## config.mk

```make
export PLATFORM = ihp-sg13g2
export DESIGN_NAME = raster_timing_gen
export DESIGN_NICKNAME = d
export VERILOG_FILES = /design/src/rtl/raster_timing_gen.sv
export SDC_FILE = /design/constraint.sdc
export NUM_CORES = 1
export LEC_CHECK = 0
export ABC_AREA = 1
export BUFFER_PORTS_ARGS = -buffer_cell sg13g2_buf_2
export CORE_MARGIN = 30
export CORE_UTILIZATION = 47
export CTS_CLUSTER_DIAMETER = 50
export DETAILED_ROUTE_END_ITERATION = 10
export HOLD_SLACK_MARGIN = 0.03
export PLACE_DENSITY_LB_ADDON = 0.05
export RECOVER_POWER = 25
export SLEW_MARGIN = 20
export SYNTH_ARGS = -nofsm -noshare
export SYNTH_HDL_FRONTEND = slang
export SYNTH_SLANG_ARGS = --single-unit
```

## constraint.sdc

```tcl
create_clock -name i_clk -period 1.55 [get_ports i_clk]
set_input_delay 0.31 -clock i_clk [delete_from_list [all_inputs] [get_ports i_clk]]
set_output_delay 0.31 -clock i_clk [all_outputs]
set_load 0.005 [all_outputs]
```

## src/rtl/raster_timing_gen.sv

```systemverilog
// raster_timing_gen: raster scan counters, compositor strobe and registered display pins
module raster_timing_gen #(
  parameter int unsigned H_ACTIVE   = 640,
  parameter int unsigned H_FP       = 16,
  parameter int unsigned H_SYNC     = 96,
  parameter int unsigned H_BP       = 48,
  parameter int unsigned V_ACTIVE   = 480,
  parameter int unsigned V_FP       = 10,
  parameter int unsigned V_SYNC     = 2,
  parameter int unsigned V_BP       = 33,
  parameter bit          H_SYNC_POL = 1'b0,
  parameter bit          V_SYNC_POL = 1'b0,
  parameter logic [23:0] BG_COLOR   = 24'h000000
) (
  input  logic        i_clk,
  input  logic        i_rst,
  input  logic        i_pix_ce,
  output logic [15:0] o_x,
  output logic [15:0] o_y,
  output logic        o_v_sync,
  input  logic [7:0]  i_red,
  input  logic [7:0]  i_green,
  input  logic [7:0]  i_blue,
  input  logic        i_sprite_hit,
  output logic        o_hsync,
  output logic        o_vsync,
  output logic        o_de,
  output logic [7:0]  o_red,
  output logic [7:0]  o_green,
  output logic [7:0]  o_blue,
  output logic [15:0] o_frame
);
  localparam logic [15:0] HA  = 16'(H_ACTIVE);
  localparam logic [15:0] HS0 = 16'(H_ACTIVE + H_FP);
  localparam logic [15:0] HS1 = 16'(H_ACTIVE + H_FP + H_SYNC);
  localparam logic [15:0] HT1 = 16'(H_ACTIVE + H_FP + H_SYNC + H_BP - 1);
  localparam logic [15:0] VA  = 16'(V_ACTIVE);
  localparam logic [15:0] VS0 = 16'(V_ACTIVE + V_FP);
  localparam logic [15:0] VS1 = 16'(V_ACTIVE + V_FP + V_SYNC);
  localparam logic [15:0] VT1 = 16'(V_ACTIVE + V_FP + V_SYNC + V_BP - 1);
  logic [15:0] h_q, h_d, v_q, v_d, frame_q, frame_d;
  logic        de_q, de_d, hs_q, hs_d, vs_q, vs_d;
  logic [23:0] rgb_q, rgb_d;
  logic        act, h_end, v_end;
  // next counters and display pins, decoded from the pre-increment position
  always_comb begin
    h_end   = h_q == HT1;
    v_end   = v_q == VT1;
    act     = h_q < HA && v_q < VA;
    h_d     = i_pix_ce ? (h_end ? '0 : h_q + 16'd1) : h_q;
    v_d     = i_pix_ce && h_end ? (v_end ? '0 : v_q + 16'd1) : v_q;
    frame_d = i_pix_ce && h_end && v_end ? frame_q + 16'd1 : frame_q;
    de_d    = i_pix_ce ? act : de_q;
    hs_d    = i_pix_ce ? ((h_q >= HS0 && h_q < HS1) == H_SYNC_POL) : hs_q;
    vs_d    = i_pix_ce ? ((v_q >= VS0 && v_q < VS1) == V_SYNC_POL) : vs_q;
    rgb_d   = i_pix_ce ? (act ? (i_sprite_hit ? {i_red, i_green, i_blue} : BG_COLOR) : '0) : rgb_q;
  end
  // state registers; reset wins over the pixel enable
  always_ff @(posedge i_clk) begin
    if (i_rst) begin
      h_q     <= '0;
      v_q     <= '0;
      frame_q <= '0;
      de_q    <= 1'b0;
      hs_q    <= !H_SYNC_POL;
      vs_q    <= !V_SYNC_POL;
      rgb_q   <= '0;
    end else begin
      h_q     <= h_d;
      v_q     <= v_d;
      frame_q <= frame_d;
      de_q    <= de_d;
      hs_q    <= hs_d;
      vs_q    <= vs_d;
      rgb_q   <= rgb_d;
    end
  end
  assign o_x      = h_q;
  assign o_y      = v_q;
  assign o_v_sync = h_q == '0 && v_q == VA;
  assign o_hsync  = hs_q;
  assign o_vsync  = vs_q;
  assign o_de     = de_q;
  assign {o_red, o_green, o_blue} = rgb_q;
  assign o_frame  = frame_q;
endmodule

```

* After elaboration in Yosys (flattened, before gate mapping)
Cells that the tools add are included.
** Cells by class
- Add/sub/neg operators :: 3
- Multipliers :: 0
- Div/mod/pow operators :: 0
- Order comparisons :: 6
- Equality and inequality tests :: 3
- Shifts and indexed selects :: 0
- Mux-type cells :: 4
- Bitwise operators :: 2
- Reduce and logical (&&, ||, !) cells :: 7
** Operators with widths (count)
- 16-bit by 1-bit adder with 16-bit output (second input constant) :: 3
- 24-bit two-way mux :: 2
- 16-bit by 10-bit == test with 1-bit output (second input constant) :: 2
- 16-bit by 10-bit less-than comparator with 1-bit output (second input constant) :: 2
- 16-bit by 9-bit less-than comparator with 1-bit output (second input constant) :: 2
- 16-bit two-way mux :: 2
- 16-bit by 9-bit == test with 1-bit output (second input constant) :: 1
- 16-bit by 10-bit greater-or-equal comparator with 1-bit output (second input constant) :: 1
- 16-bit by 9-bit greater-or-equal comparator with 1-bit output (second input constant) :: 1
- 16-bit zero test :: 1
- 1-bit logical AND :: 6
- 1-bit NOT :: 2
** Storage, ports and cells
- Bits in registers :: 75
- Latch bits :: 0
- RAM bits :: 0
- Bits in read-only memories :: 0
- Bits of input ports :: 28
- Output and inout bits :: 76
- Word-level logic and storage cells :: 32
- Memories :: 0

* Depth between registers and ports, before layout
Gate-level depths: netlist (run 1).
- Depth in word-level cells :: 3
- Depth in mapped cells :: 14
- Depth with buffers taken out :: 14

* Worst setup path after synthesis (run 1)
Ideal clock, no wire load.
- Path kind :: input -> register
- Start :: input port i_pix_ce
- End :: register frame_q[15] (netlist: o_frame[15])
- Library setup time :: 0.121 ns
- Arrival time :: 1.271 ns
- Required time :: 1.429 ns
- Path slack :: 0.158 ns
- Stages :: 9
- Buffers on the path :: 0
- Cells stage by stage :: inv_4 -> nor3_2 -> nand3_1 -> nor2_2 -> nand4_1 -> nor3_2 -> nand3_1 -> nand2b_1 -> nor2b_1
** On the way
- Word-level cells in the longest chain between the ends :: 2
** RTL lines
- start: declaration :: line 17 : input logic i_pix_ce,
- 1-bit logical AND (2 in a row) :: line 52 : frame_d = i_pix_ce && h_end && v_end ? frame_q + 16'd1 : frame_q;
- end signal: assignment :: line 71 : frame_q <= frame_d;
- end: declaration :: line 41 : logic [15:0] h_q, h_d, v_q, v_d, frame_q, frame_d;
No other way between the ends.
A chain may end at the register's enable or synchronous reset.

* Final worst setup path (run 1)
- Start :: register v_q[10] (netlist: o_y[10])
- End :: output port o_v_sync
** On the way
- Word-level cells in the longest chain between the ends :: 2
** RTL lines
- start: declaration :: line 41
- start signal: assignment :: line 70 : v_q <= v_d;
- 16-bit by 9-bit == test with 1-bit output :: line 80 : assign o_v_sync = h_q == '0 && v_q == VA;
- 1-bit logical AND :: line 80
- end: declaration :: line 20 : output logic o_v_sync,
No other way between the ends.

==> results.toml, run 1 <==
[outcome]
status = "finished, violations left"
violations = "fanout limit"

[floorplanning]
tap_cells = 0
ioPinCount = 104
start_util_pct = 47.8
die_x_um = 179
design.die.area_mm2 = 0.0319
rows = 31
die_y_um = 179
core_mm2 = 0.0138

[logic_synthesis]
synth_comb_area_leader = "simple AND/OR/NAND/NOR gates"
syn-instance-count = 442
syn-cell-area_mm2 = 0.00662
yosysTopAreaCellShare_pct = 55.5
ys_ff_latch = 75
muxShareOfSynthArea_pct = 0
synth_compound_area_share_pct = 5.95
yosysSeqAreaShare_pct = 55.5
synthSimpleGateAreaFrac_pct = 32.4
synth_cell_types = 25
synthTopCellsByArea = "dfrbpq_1 56%, nand2_1 10%, nor2_1 6.6%"
synthXorXnorAreaFrac_pct = 0.439
ys_warn_count = 1
synth_area_per_cell_um2 = 15.0
yosysTopAreaCell = "dfrbpq_1"
ys.flop_type = "dfrbpq_1"

[worst_setup_path]
critPathArrivalTime_ns = 1.20
start_kind = "flip-flop"
crit_type = "flip-flop to output port"
end_kind = "output port"
cp_max_fo = 2
critPathRequiredTime_ns = 1.24

[clock_tree]
cts-htree-levels = 4
cts_tree = "built"
cts_buffers = 17
cts.sinks = 75
ctsRootBufferMaster = "buf_4"
clockBufferDepth = 2
holdBufCountCts = 0
clk_pin_slew_ns = 0.03
clk_latency_ns = 0.33

[route]
drt-vias-per-instance = 5.11
wl_per_cell_um = 22.4
drc = 0
drtIter0Drc = 111
first_pass_iters = 4
dr_total_vias = 3579
wl_um = 15700
antenna_left = 0

[grt]
grt_pass1_wl_um = 23600
grt_pass1_vias = 3542
antenna_found_initial = 0
grt_max_degree = 17
overflow = 0
grtUsageTotal_pct = 6.68

[flow_run]
maxCapViolations = 0

[cells_and_area]
final_common_cell = "buf_1"
area_delta_synth_final_pct = 37.1
final.fill_count = 773
drive_above_1_share_pct = 21.3
diodes = 0
layout_common_cells = "96 x buf_1, 84 x nand2_1, 78 x buf_2, 75 x tiehi, 65 x dfrbpq_1"
utilization_pct = 65.6
fin_nets = 725

[timing]
fin_crit_sh_pct = 97.7
finalSetupTns_ns = 0
fin_skew_ns = 0.00427
timing.final.crit_period_ns = 1.51
rsz0062_at_grt = "yes"
final_hold_viol_count = 0
maxSlewViolCount = 0
max_slew_margin_pct = 91.2
worst_pin_slew_ns = 0.221
timing.fmax_ghz = 0.660
drv_fanout = 1
finalSetupViolCount = 0

[min_path]
hold_class = "input port to flip-flop"

[power_and_ir_drop]
cellLeakagePower_nw = 331
peakVddDrop_mv = 7.54
p_per_area_mw_per_mm2 = 451

[placed_design]
hpwl_um = 12500
place_congestion = 0.525
portBuffers = 103
where the power goes:
| group | total (W) | switching [W] | internal, W |
|---|---|---|---|
| sequential | 0.00266 | 0.00000989 | 0.00265 |
| clock | 0.00130 | 0.000508 | 0.000787 |
| combinational | 0.000143 | 0.0000902 | 0.0000525 |
Yosys cell counts (3+ instances only):
cell / instances
nand2b_1: 7
nor4_1: 9
nor2_1: 60
nand4_1: 4
a21oi_1: 37
nand2_2: 4
nand3_1: 14
dfrbpq_1: 75
o21ai_1: 5
and2_1: 3
nand2_1: 93
nor3_1: 45
inv_1: 49
buf_1: 13
nor2_2: 4
nor2b_1: 8
layout make-up:
type,instances,area (um2),share of cell area [%]
multi-input cells,303,2690,29.6
repair buffers,175,1430,15.7
flip-flops and latches,75,3690,40.7
tie cells,75,544,6.00
inverters,50,301,3.32
clock inverters,5,27.2,0.300
clock buffers,17,392,4.32
kinds of logic (layout without fill, tap and decap cells):
family	count (synthesis)	count (layout)
compound gates	43	43
xor+xnor	2	2
buf+inv	63	247
flops	75	75
other cells	1	75
simple gates	258	258
worst max-delay path, cell delays in order, from the launching register on:
cell and delay [ns]:
dfrbpq_2 0.20, inv_4 0.03, nand2_2 0.06, nor4_2 0.14, inv_1 0.08, nor3_2 0.11, inv_2 0.05, nor4_2 0.10
buf_2 0.11
worst paths after layout:
path	start	end	slack [ns]	depth (start not counted)
max	o_y[10]	o_v_sync	0.04	8
min	i_red[3]	rgb_q[19]	0.15	3
max reg2reg	o_y[10]	o_vsync	0.08	16
min reg2reg	rgb_q[14]	rgb_q[14]	0.30	2
per-layer routing:
| metal | part of all wire [%] | track usage [%] | vias up | wire length (um) |
|---|---|---|---|---|
| Metal5 | 0 | 0 | - | 0 |
| Metal4 | 2.2 | 0.0704 | 0 | 346 |
| Metal3 | 42 | 9.95 | 82 | 6550 |
| Metal2 | 56 | 17.5 | 1574 | 8810 |
| Metal1 | - | - | 1923 | - |
sequential cells by signal, indices dropped and copies added (netlist names):
name	flops
rgb_q	24
o_de	1
o_frame	16
o_vsync	1
o_y	16
o_hsync	1
o_x	16
metrics by stage:
stage / area (um2) / power [W] / setup slack [ns] / hold slack, ns / instances
2_1_floorplan: 7160 / 0.00275 / 0.158 / 0.282 / 516
5_1_grt: 9070 / 0.00422 / -0.0659 / 0.127 / 700
3_5_place_dp: 8350 / 0.00283 / -0.0181 / 0.296 / 652
3_3_place_gp: 8350 / 0.00282 / 0.0411 / 0.289 / 652
4_1_cts: 8940 / 0.00413 / -0.00224 / 0.140 / 691
6_report: 9070 / 0.00410 / 0.0350 / 0.154 / 700
what timing repair did:
action,CTS,global route
setup buffers,17,14
resized for setup,14,34
pin swaps,3,15
gates cloned,0,0
endpoints found under the setup margin,1,19
Power figures use the tool's default switching activity.
==> inputs of run 2 (changes only) <==
--- a/config.mk
+++ b/config.mk
@@ -14,6 +14,7 @@
 export HOLD_SLACK_MARGIN = 0.03
 export PLACE_DENSITY_LB_ADDON = 0.05
 export RECOVER_POWER = 25
+export REMOVE_ABC_BUFFERS = 1
 export SLEW_MARGIN = 20
 export SYNTH_ARGS = -nofsm -noshare
 export SYNTH_HDL_FRONTEND = slang
==> run 2 against run 1 <==
  * The flow still finishes with violations (fanout limit)
  * Register-to-register slack hardly changed
  * Die area unchanged
  * Critical endpoint unchanged
  * Critical path type unchanged
  * Clock power about the same
==> results.toml, run 2 (synthesized netlist as in run 1, its figures left out) <==
[outcome]
status = "finished, violations left"
violations = "fanout limit"

[worst_setup_path]
r2r-start = "o_x[13]"
rrSetupSlack_ns = 0.07
critPathRequiredTime_ns = 1.24
worst_path_largest_cell_delay_ns = 0.20
crit_slowest_cell = "dfrbpq_2"
critPathArrivalTime_ns = 1.19
crit_path_start = "o_y[14]"
cp.depth = 7
crit_type = "flip-flop to output port"
end_kind = "output port"
reg2regPathDepth = 13
critical_path.cell_chain = "nand2b_2 -> nor4_2 -> inv_2 -> nor3_2 -> inv_2 -> nor4_2 -> buf_2"
r2r-end = "o_y[14]"
start_kind = "flip-flop"
critical_path.top_delay_family = "simple AND/OR/NAND/NOR gates"
cp_num_buf_inv = 3
setup.worst_path.end = "o_v_sync"
cp_max_fo = 6

[timing]
final_hold_viol_count = 0
finalSetupViolCount = 0
rsz0062_at_grt = "yes"
timing.fmax_ghz = 0.668
finalSetupTns_ns = 0
max_slew_margin_pct = 91.3
fin_crit_sh_pct = 96.5
drv_fanout = 1
worst_pin_slew_ns = 0.219
fin_skew_ns = 0.00694
hold_ws_ns = 0.157
timing.final.crit_period_ns = 1.50
maxSlewViolCount = 0

[cells_and_area]
final_common_cell = "nand2_1"
fin_nets = 715
layout_common_cells = "88 x nand2_1, 84 x buf_2, 81 x buf_1, 75 x tiehi, 67 x dfrbpq_1"
largest_reg_flops = 24
diodes = 0
regMostFlops = "rgb_q"
drive_above_1_share_pct = 21.9
area_delta_synth_final_pct = 35.7
fin_cells = 690

[grt]
antenna_found_initial = 0
overflow = 0
grtUsageTotal_pct = 6.35
grt_pass1_wl_um = 22500
grt_pass1_vias = 3504
grt_max_degree = 17

[min_path]
hold_class = "input port to flip-flop"

[power_and_ir_drop]
peakVddDrop_mv = 8.92
p_per_area_mw_per_mm2 = 455
cellLeakagePower_nw = 333

[clock_tree]
cts_tree = "built"
clk_pin_slew_ns = 0.03
ctsRootBufferMaster = "buf_4"
cts-htree-levels = 4
clockBufferDepth = 2
clk_latency_ns = 0.33
cts_buffers = 17
cts.sinks = 75

[route]
drc = 0
drtIter0Drc = 86
drt-vias-per-instance = 4.92
dr_total_vias = 3397
first_pass_iters = 4
wl_per_cell_um = 21.8
wl_um = 15000
antenna_left = 0

[floorplanning]
start_util_pct = 47.8
die_x_um = 179
tap_cells = 0
die_y_um = 179
core_mm2 = 0.0138
rows = 31
ioPinCount = 104
design.die.area_mm2 = 0.0319

[placed_design]
placed_cells = 646
portBuffers = 103
place_congestion = 0.545
hpwl_um = 12300

[flow_run]
maxCapViolations = 0
==> run 2: cell count changes in the layout (fill, tap and decap cells not counted), moves of 3 or more <==
cell,before,now
buf_1,96,81
buf_2,78,84
inv_2,4,8
inv_4,4,1
nand2_1,84,88
nand2_2,13,9
==> run 2: area by class of cell <==
type | count | area, um2
inverter | 50 | 292
sequential | 75 | 3690
timing repair buffer | 165 | 1350
multi-input combinational | 303 | 2690
clock buffer | 17 | 392
tie | 75 | 544
fill | 780 | 4860
clock inverter | 5 | 27.2
==> run 2: timing repair <==
item,CTS,global route
pin swaps,0,10
hold buffers,0,0
hold endpoints to repair,0,0
resized for setup,9,34
setup endpoints to repair,1,36
setup buffers,3,19
==> run 2: worst min path at each step <==
stage	depth (start not counted)	end	start
2_1_floorplan	2	o_frame[13]	o_frame[13]
3_3_place_gp	2	o_frame[13]	o_frame[13]
3_5_place_dp	2	o_frame[13]	o_frame[13]
4_1_cts	3	rgb_q[1]	i_blue[1]
5_1_grt	3	rgb_q[1]	i_blue[1]
6_report	3	rgb_q[11]	i_green[3]
==> run 2: routing by layer <==
metal | part of all wire (%) | global-route usage [%] | vias up | wire [um]
Metal1 | - | - | 1898 | -
Metal3 | 45 | 10.2 | 36 | 6720
Metal4 | 1.4 | 0 | 0 | 210
Metal2 | 54 | 15.7 | 1463 | 8120
Metal5 | 0 | 0 | - | 0
==> run 2: report_power, final <==
part	total [W]	internal, W	switching (W)
combinational	0.000142	0.0000514	0.0000907
clock	0.00129	0.000786	0.000500
sequential	0.00266	0.00265	0.00000959
==> run 2: worst register-to-register path, stage by stage, from the launching register on <==
cell and delay [ns]:
dfrbpq_1 0.20, nor2_1 0.07, nand2_1 0.07, nor2_2 0.10, nand2_2 0.10, nor2_2 0.07, buf_2 0.09, inv_1 0.05
nor4_2 0.16, nand3_1 0.19, nor2_2 0.11, nand2_1 0.06, nand2_1 0.04, nor2_1 0.04
==> run 2: per-stage QoR <==
step / setup slack, ns / power (W) / util, % / cell area (um2)
finish: 0.0537 / 0.00408 / 64.9 / 8980
global route: -0.0589 / 0.00422 / 64.9 / 8980
CTS: 0.00319 / 0.00412 / 63.4 / 8770
detailed placement: -0.0225 / 0.00283 / 59.9 / 8290
global placement: 0.0327 / 0.00282 / 59.9 / 8290
floorplan: 0.0981 / 0.00274 / - / 7060
==> inputs of run 3 (changes only) <==
--- a/config.mk
+++ b/config.mk
@@ -5,10 +5,11 @@
 export SDC_FILE = /design/constraint.sdc
 export NUM_CORES = 1
 export LEC_CHECK = 0
-export ABC_AREA = 1
 export BUFFER_PORTS_ARGS = -buffer_cell sg13g2_buf_2
+export CELL_PAD_IN_SITES_DETAIL_PLACEMENT = 1
+export CELL_PAD_IN_SITES_GLOBAL_PLACEMENT = 1
 export CORE_MARGIN = 30
-export CORE_UTILIZATION = 47
+export CORE_UTILIZATION = 46
 export CTS_CLUSTER_DIAMETER = 50
 export DETAILED_ROUTE_END_ITERATION = 10
 export HOLD_SLACK_MARGIN = 0.03
==> constraint.sdc (replaced) <==
create_clock -name i_clk -period 1.8 [get_ports i_clk]
set_input_delay 0.36 -clock i_clk [delete_from_list [all_inputs] [get_ports i_clk]]
set_output_delay 0.36 -clock i_clk [all_outputs]
set_load 0.005 [all_outputs]
==> run 3 against run 2 <==
  * The run still ends with fanout limit unresolved
  * Non-clock buffer count shrank 23
  * Sequential power is 14% lower
  * Cell count fell by 11%
  * Synthesized area increased by 1.7%
  * First-iteration DRC count grew 40%
  * Sequential share of layout area is 0.84 points higher
  * Via count up 0.35%
  * Synthesized cell count fell by 11%
  * Combinational power is 25% lower
  * Setup slack better by 0.088 ns
  * Sequential cell count unchanged
  * Core utilization is 2.8 points lower
  * Highest routed layer is now Metal5
==> results.toml, run 3 <==
[logic_synthesis]
yosysTopAreaCell = "dfrbpq_1"
muxShareOfSynthArea_pct = 0.270
ys_warn_count = 1
syn-instance-count = 392
yosysTopAreaCellShare_pct = 54.6
synth_area_per_cell_um2 = 17.2
ys_ff_latch = 75
synthTopCellsByArea = "dfrbpq_1 55%, nand4_1 4.5%, nor2_1 4.0%"
synth_compound_area_share_pct = 9.77
yosysSeqAreaShare_pct = 54.6
synth_commonest_cells = "75 x dfrbpq_1, 37 x nor2_1, 33 x inv_1, 28 x nand4_1, 24 x a22oi_1"
synthXorXnorAreaFrac_pct = 6.04
synth_comb_area_leader = "simple AND/OR/NAND/NOR gates"
synthSimpleGateAreaFrac_pct = 24.6
ys.flop_type = "dfrbpq_1"
syn-cell-area_mm2 = 0.00673
synth_cell_types = 29
synth.most_common_cell = "dfrbpq_1"

[timing]
rsz0062_at_grt = "no"
maxSlewViolCount = 0
final_hold_viol_count = 0
layout_setup_ws_ns = 0.142
timing.final.crit_period_ns = 1.66
drv_fanout = 1
finalSetupTns_ns = 0
fin_crit_sh_pct = 92.1
finalSetupViolCount = 0
timing.fmax_ghz = 0.603
fin_skew_ns = 0.00291
worst_pin_slew_ns = 0.315
max_slew_margin_pct = 87.4

[worst_setup_path]
critPathArrivalTime_ns = 1.30
cp_num_buf_inv = 1
cp_max_fo = 4
critPathMostFrequentCell = "nor4_2"
critPathRequiredTime_ns = 1.44
crit_slowest_cell = "dfrbpq_1"
r2r-end = "o_frame[11]"
r2r-start = "o_x[11]"
end_kind = "output port"
start_kind = "flip-flop"
worst_path_largest_cell_delay_ns = 0.21
critical_path.top_delay_family = "simple AND/OR/NAND/NOR gates"
critical_path.cell_chain = "nor4_2 -> nand3_1 -> nor4_2 -> and4_1 -> buf_2"
reg2regPathDepth = 7
rrSetupSlack_ns = 0.20
crit_type = "flip-flop to output port"

[route]
drt-vias-per-instance = 5.57
drtIter0Drc = 120
antenna_left = 0
wl_metal4_um = 253
highest_layer = "Metal5"
wl_um = 16500
wl_per_cell_um = 27.0
dr_total_vias = 3409
first_pass_iters = 4
routed-wl-metal3_um = 6750
wl_metal2_um = 9500
drc = 0

[floorplanning]
design.die.area_mm2 = 0.0328
start_util_pct = 47.7
tap_cells = 0
rows = 31
die_x_um = 181
die_y_um = 181
ioPinCount = 104
core_mm2 = 0.0141

[min_path]
hold_end = "rgb_q[15]"
worstHoldStart = "i_green[7]"
hold_class = "input port to flip-flop"
whs_path_depth = 3

[grt]
grt_pass1_wl_um = 25100
grtUsageTotal_pct = 6.77
grt_max_degree = 17
antenna_found_initial = 0
grt_pass1_vias = 3564
overflow = 0

[placed_design]
place_area_mm2 = 0.00832
hpwl_um = 13300
place_congestion = 0.543
post-place-ws_ns = 0.136
portBuffers = 103

[cells_and_area]
fin_nets = 637
utilization_pct = 62.1
layout_common_cells = "75 x buf_2, 75 x tiehi, 74 x dfrbpq_1, 65 x buf_1, 38 x inv_1"
drive_above_1_share_pct = 16.3
area_delta_synth_final_pct = 30.3
regMostFlops = "rgb_q"
largest_reg_flops = 24
diodes = 0
stdcell_area_mm2 = 0.00877

[clock_tree]
cts_tree = "built"
cts-htree-levels = 4
clk_pin_slew_ns = 0.03
cts.sinks = 75
clk_latency_ns = 0.33
ctsRootBufferMaster = "buf_4"
cts_buffers = 17
clockBufferDepth = 2

[power_and_ir_drop]
p_seq_share_pct = 64.9
p_comb_share_pct = 3.0
power.switching_w = 0.000529
power_frac_clock_pct = 32.0
peakVddDrop_mv = 6.39
p_per_area_mw_per_mm2 = 402
cellLeakagePower_nw = 309
p_int_w = 0.00300
p_sw_share_pct = 15.0

[outcome]
status = "finished, violations left"
violations = "fanout limit"

[flow_run]
maxCapViolations = 0
==> run 3: cell count changes after synthesis, sizes merged, moves of 16 or more <==
| cell | change |
|---|---|
| a21oi | -16 |
| a22oi | +24 |
| inv | -17 |
| nand2 | -85 |
| nand4 | +24 |
| nor2 | -27 |
| nor3 | -35 |
==> run 3: per-stage QoR <==
step | cells | hold slack, ns | total power (W)
after global routing | 612 | 0.171 | 0.00363
after detailed placement | 582 | 0.303 | 0.00242
after CTS | 607 | 0.188 | 0.00355
after global placement | 582 | 0.296 | 0.00242
final | 612 | 0.202 | 0.00353
after floorplan | 448 | 0.283 | 0.00235
==> run 3: layout make-up <==
| class | instances | area [um2] |
|---|---|---|
| clock buffers | 17 | 392 |
| inverters | 33 | 180 |
| clock inverters | 5 | 27.2 |
| repair buffers | 142 | 1190 |
| tie cells | 75 | 544 |
| flip-flops and latches | 75 | 3680 |
| fillers | 986 | 5350 |
| multi-input cells | 265 | 2760 |
==> run 3: kinds of logic after synthesis <==
kind of cell    count (synthesis)
buf+inv                        51
xor+xnor                       28
compound gates                 67
other cells                     1
flops                          75
mux                             1
simple gates                  169
==> run 3: worst max path at each step <==
stage / startpoint / end / slack (ns) / cells past startpoint
final: o_y[15] / o_v_sync / 0.14 / 5
after global routing: o_y[15] / o_v_sync / 0.0004 / 5
after CTS: o_y[7] / o_v_sync / 0.04 / 4
after detailed placement: o_x[13] / o_frame[11] / 0.14 / 6
after global placement: o_x[13] / o_frame[11] / 0.20 / 6
after floorplan: o_x[13] / o_y[15] / 0.24 / 5
==> run 3: layer usage <==
layer   track usage [%]  vias up
Metal2             18.2     1540
Metal5                0        -
Metal4           0.0799        2
Metal3             9.76       64
Metal1                -     1803
==> run 3: power by group through the flow <==
stage,logic [W],registers [W],clock network (W)
6_report,0.000107,0.00229,0.00113
5_1_grt,0.000122,0.00229,0.00122
4_1_cts,0.000111,0.00229,0.00115
3_5_place_dp,0.000111,0.00231,0
3_3_place_gp,0.000109,0.00231,0
2_1_floorplan,0.0000394,0.00231,0
==> run 3: worst register-to-register path, delay by kind of cell (launching register included) <==
kind | cells | stage delay (ns)
AND/OR/NAND/NOR | 4 | 0.88
AO/OA/AOI/OAI | 1 | 0.08
flip-flops | 1 | 0.21
buffers and inverters | 2 | 0.31
==> run 3: what timing repair did <==
item	CTS	global route
pin swaps	2	4
setup buffers	3	5
hold buffers	0	0
endpoints found under the setup margin	1	1
gates resized for setup	2	1
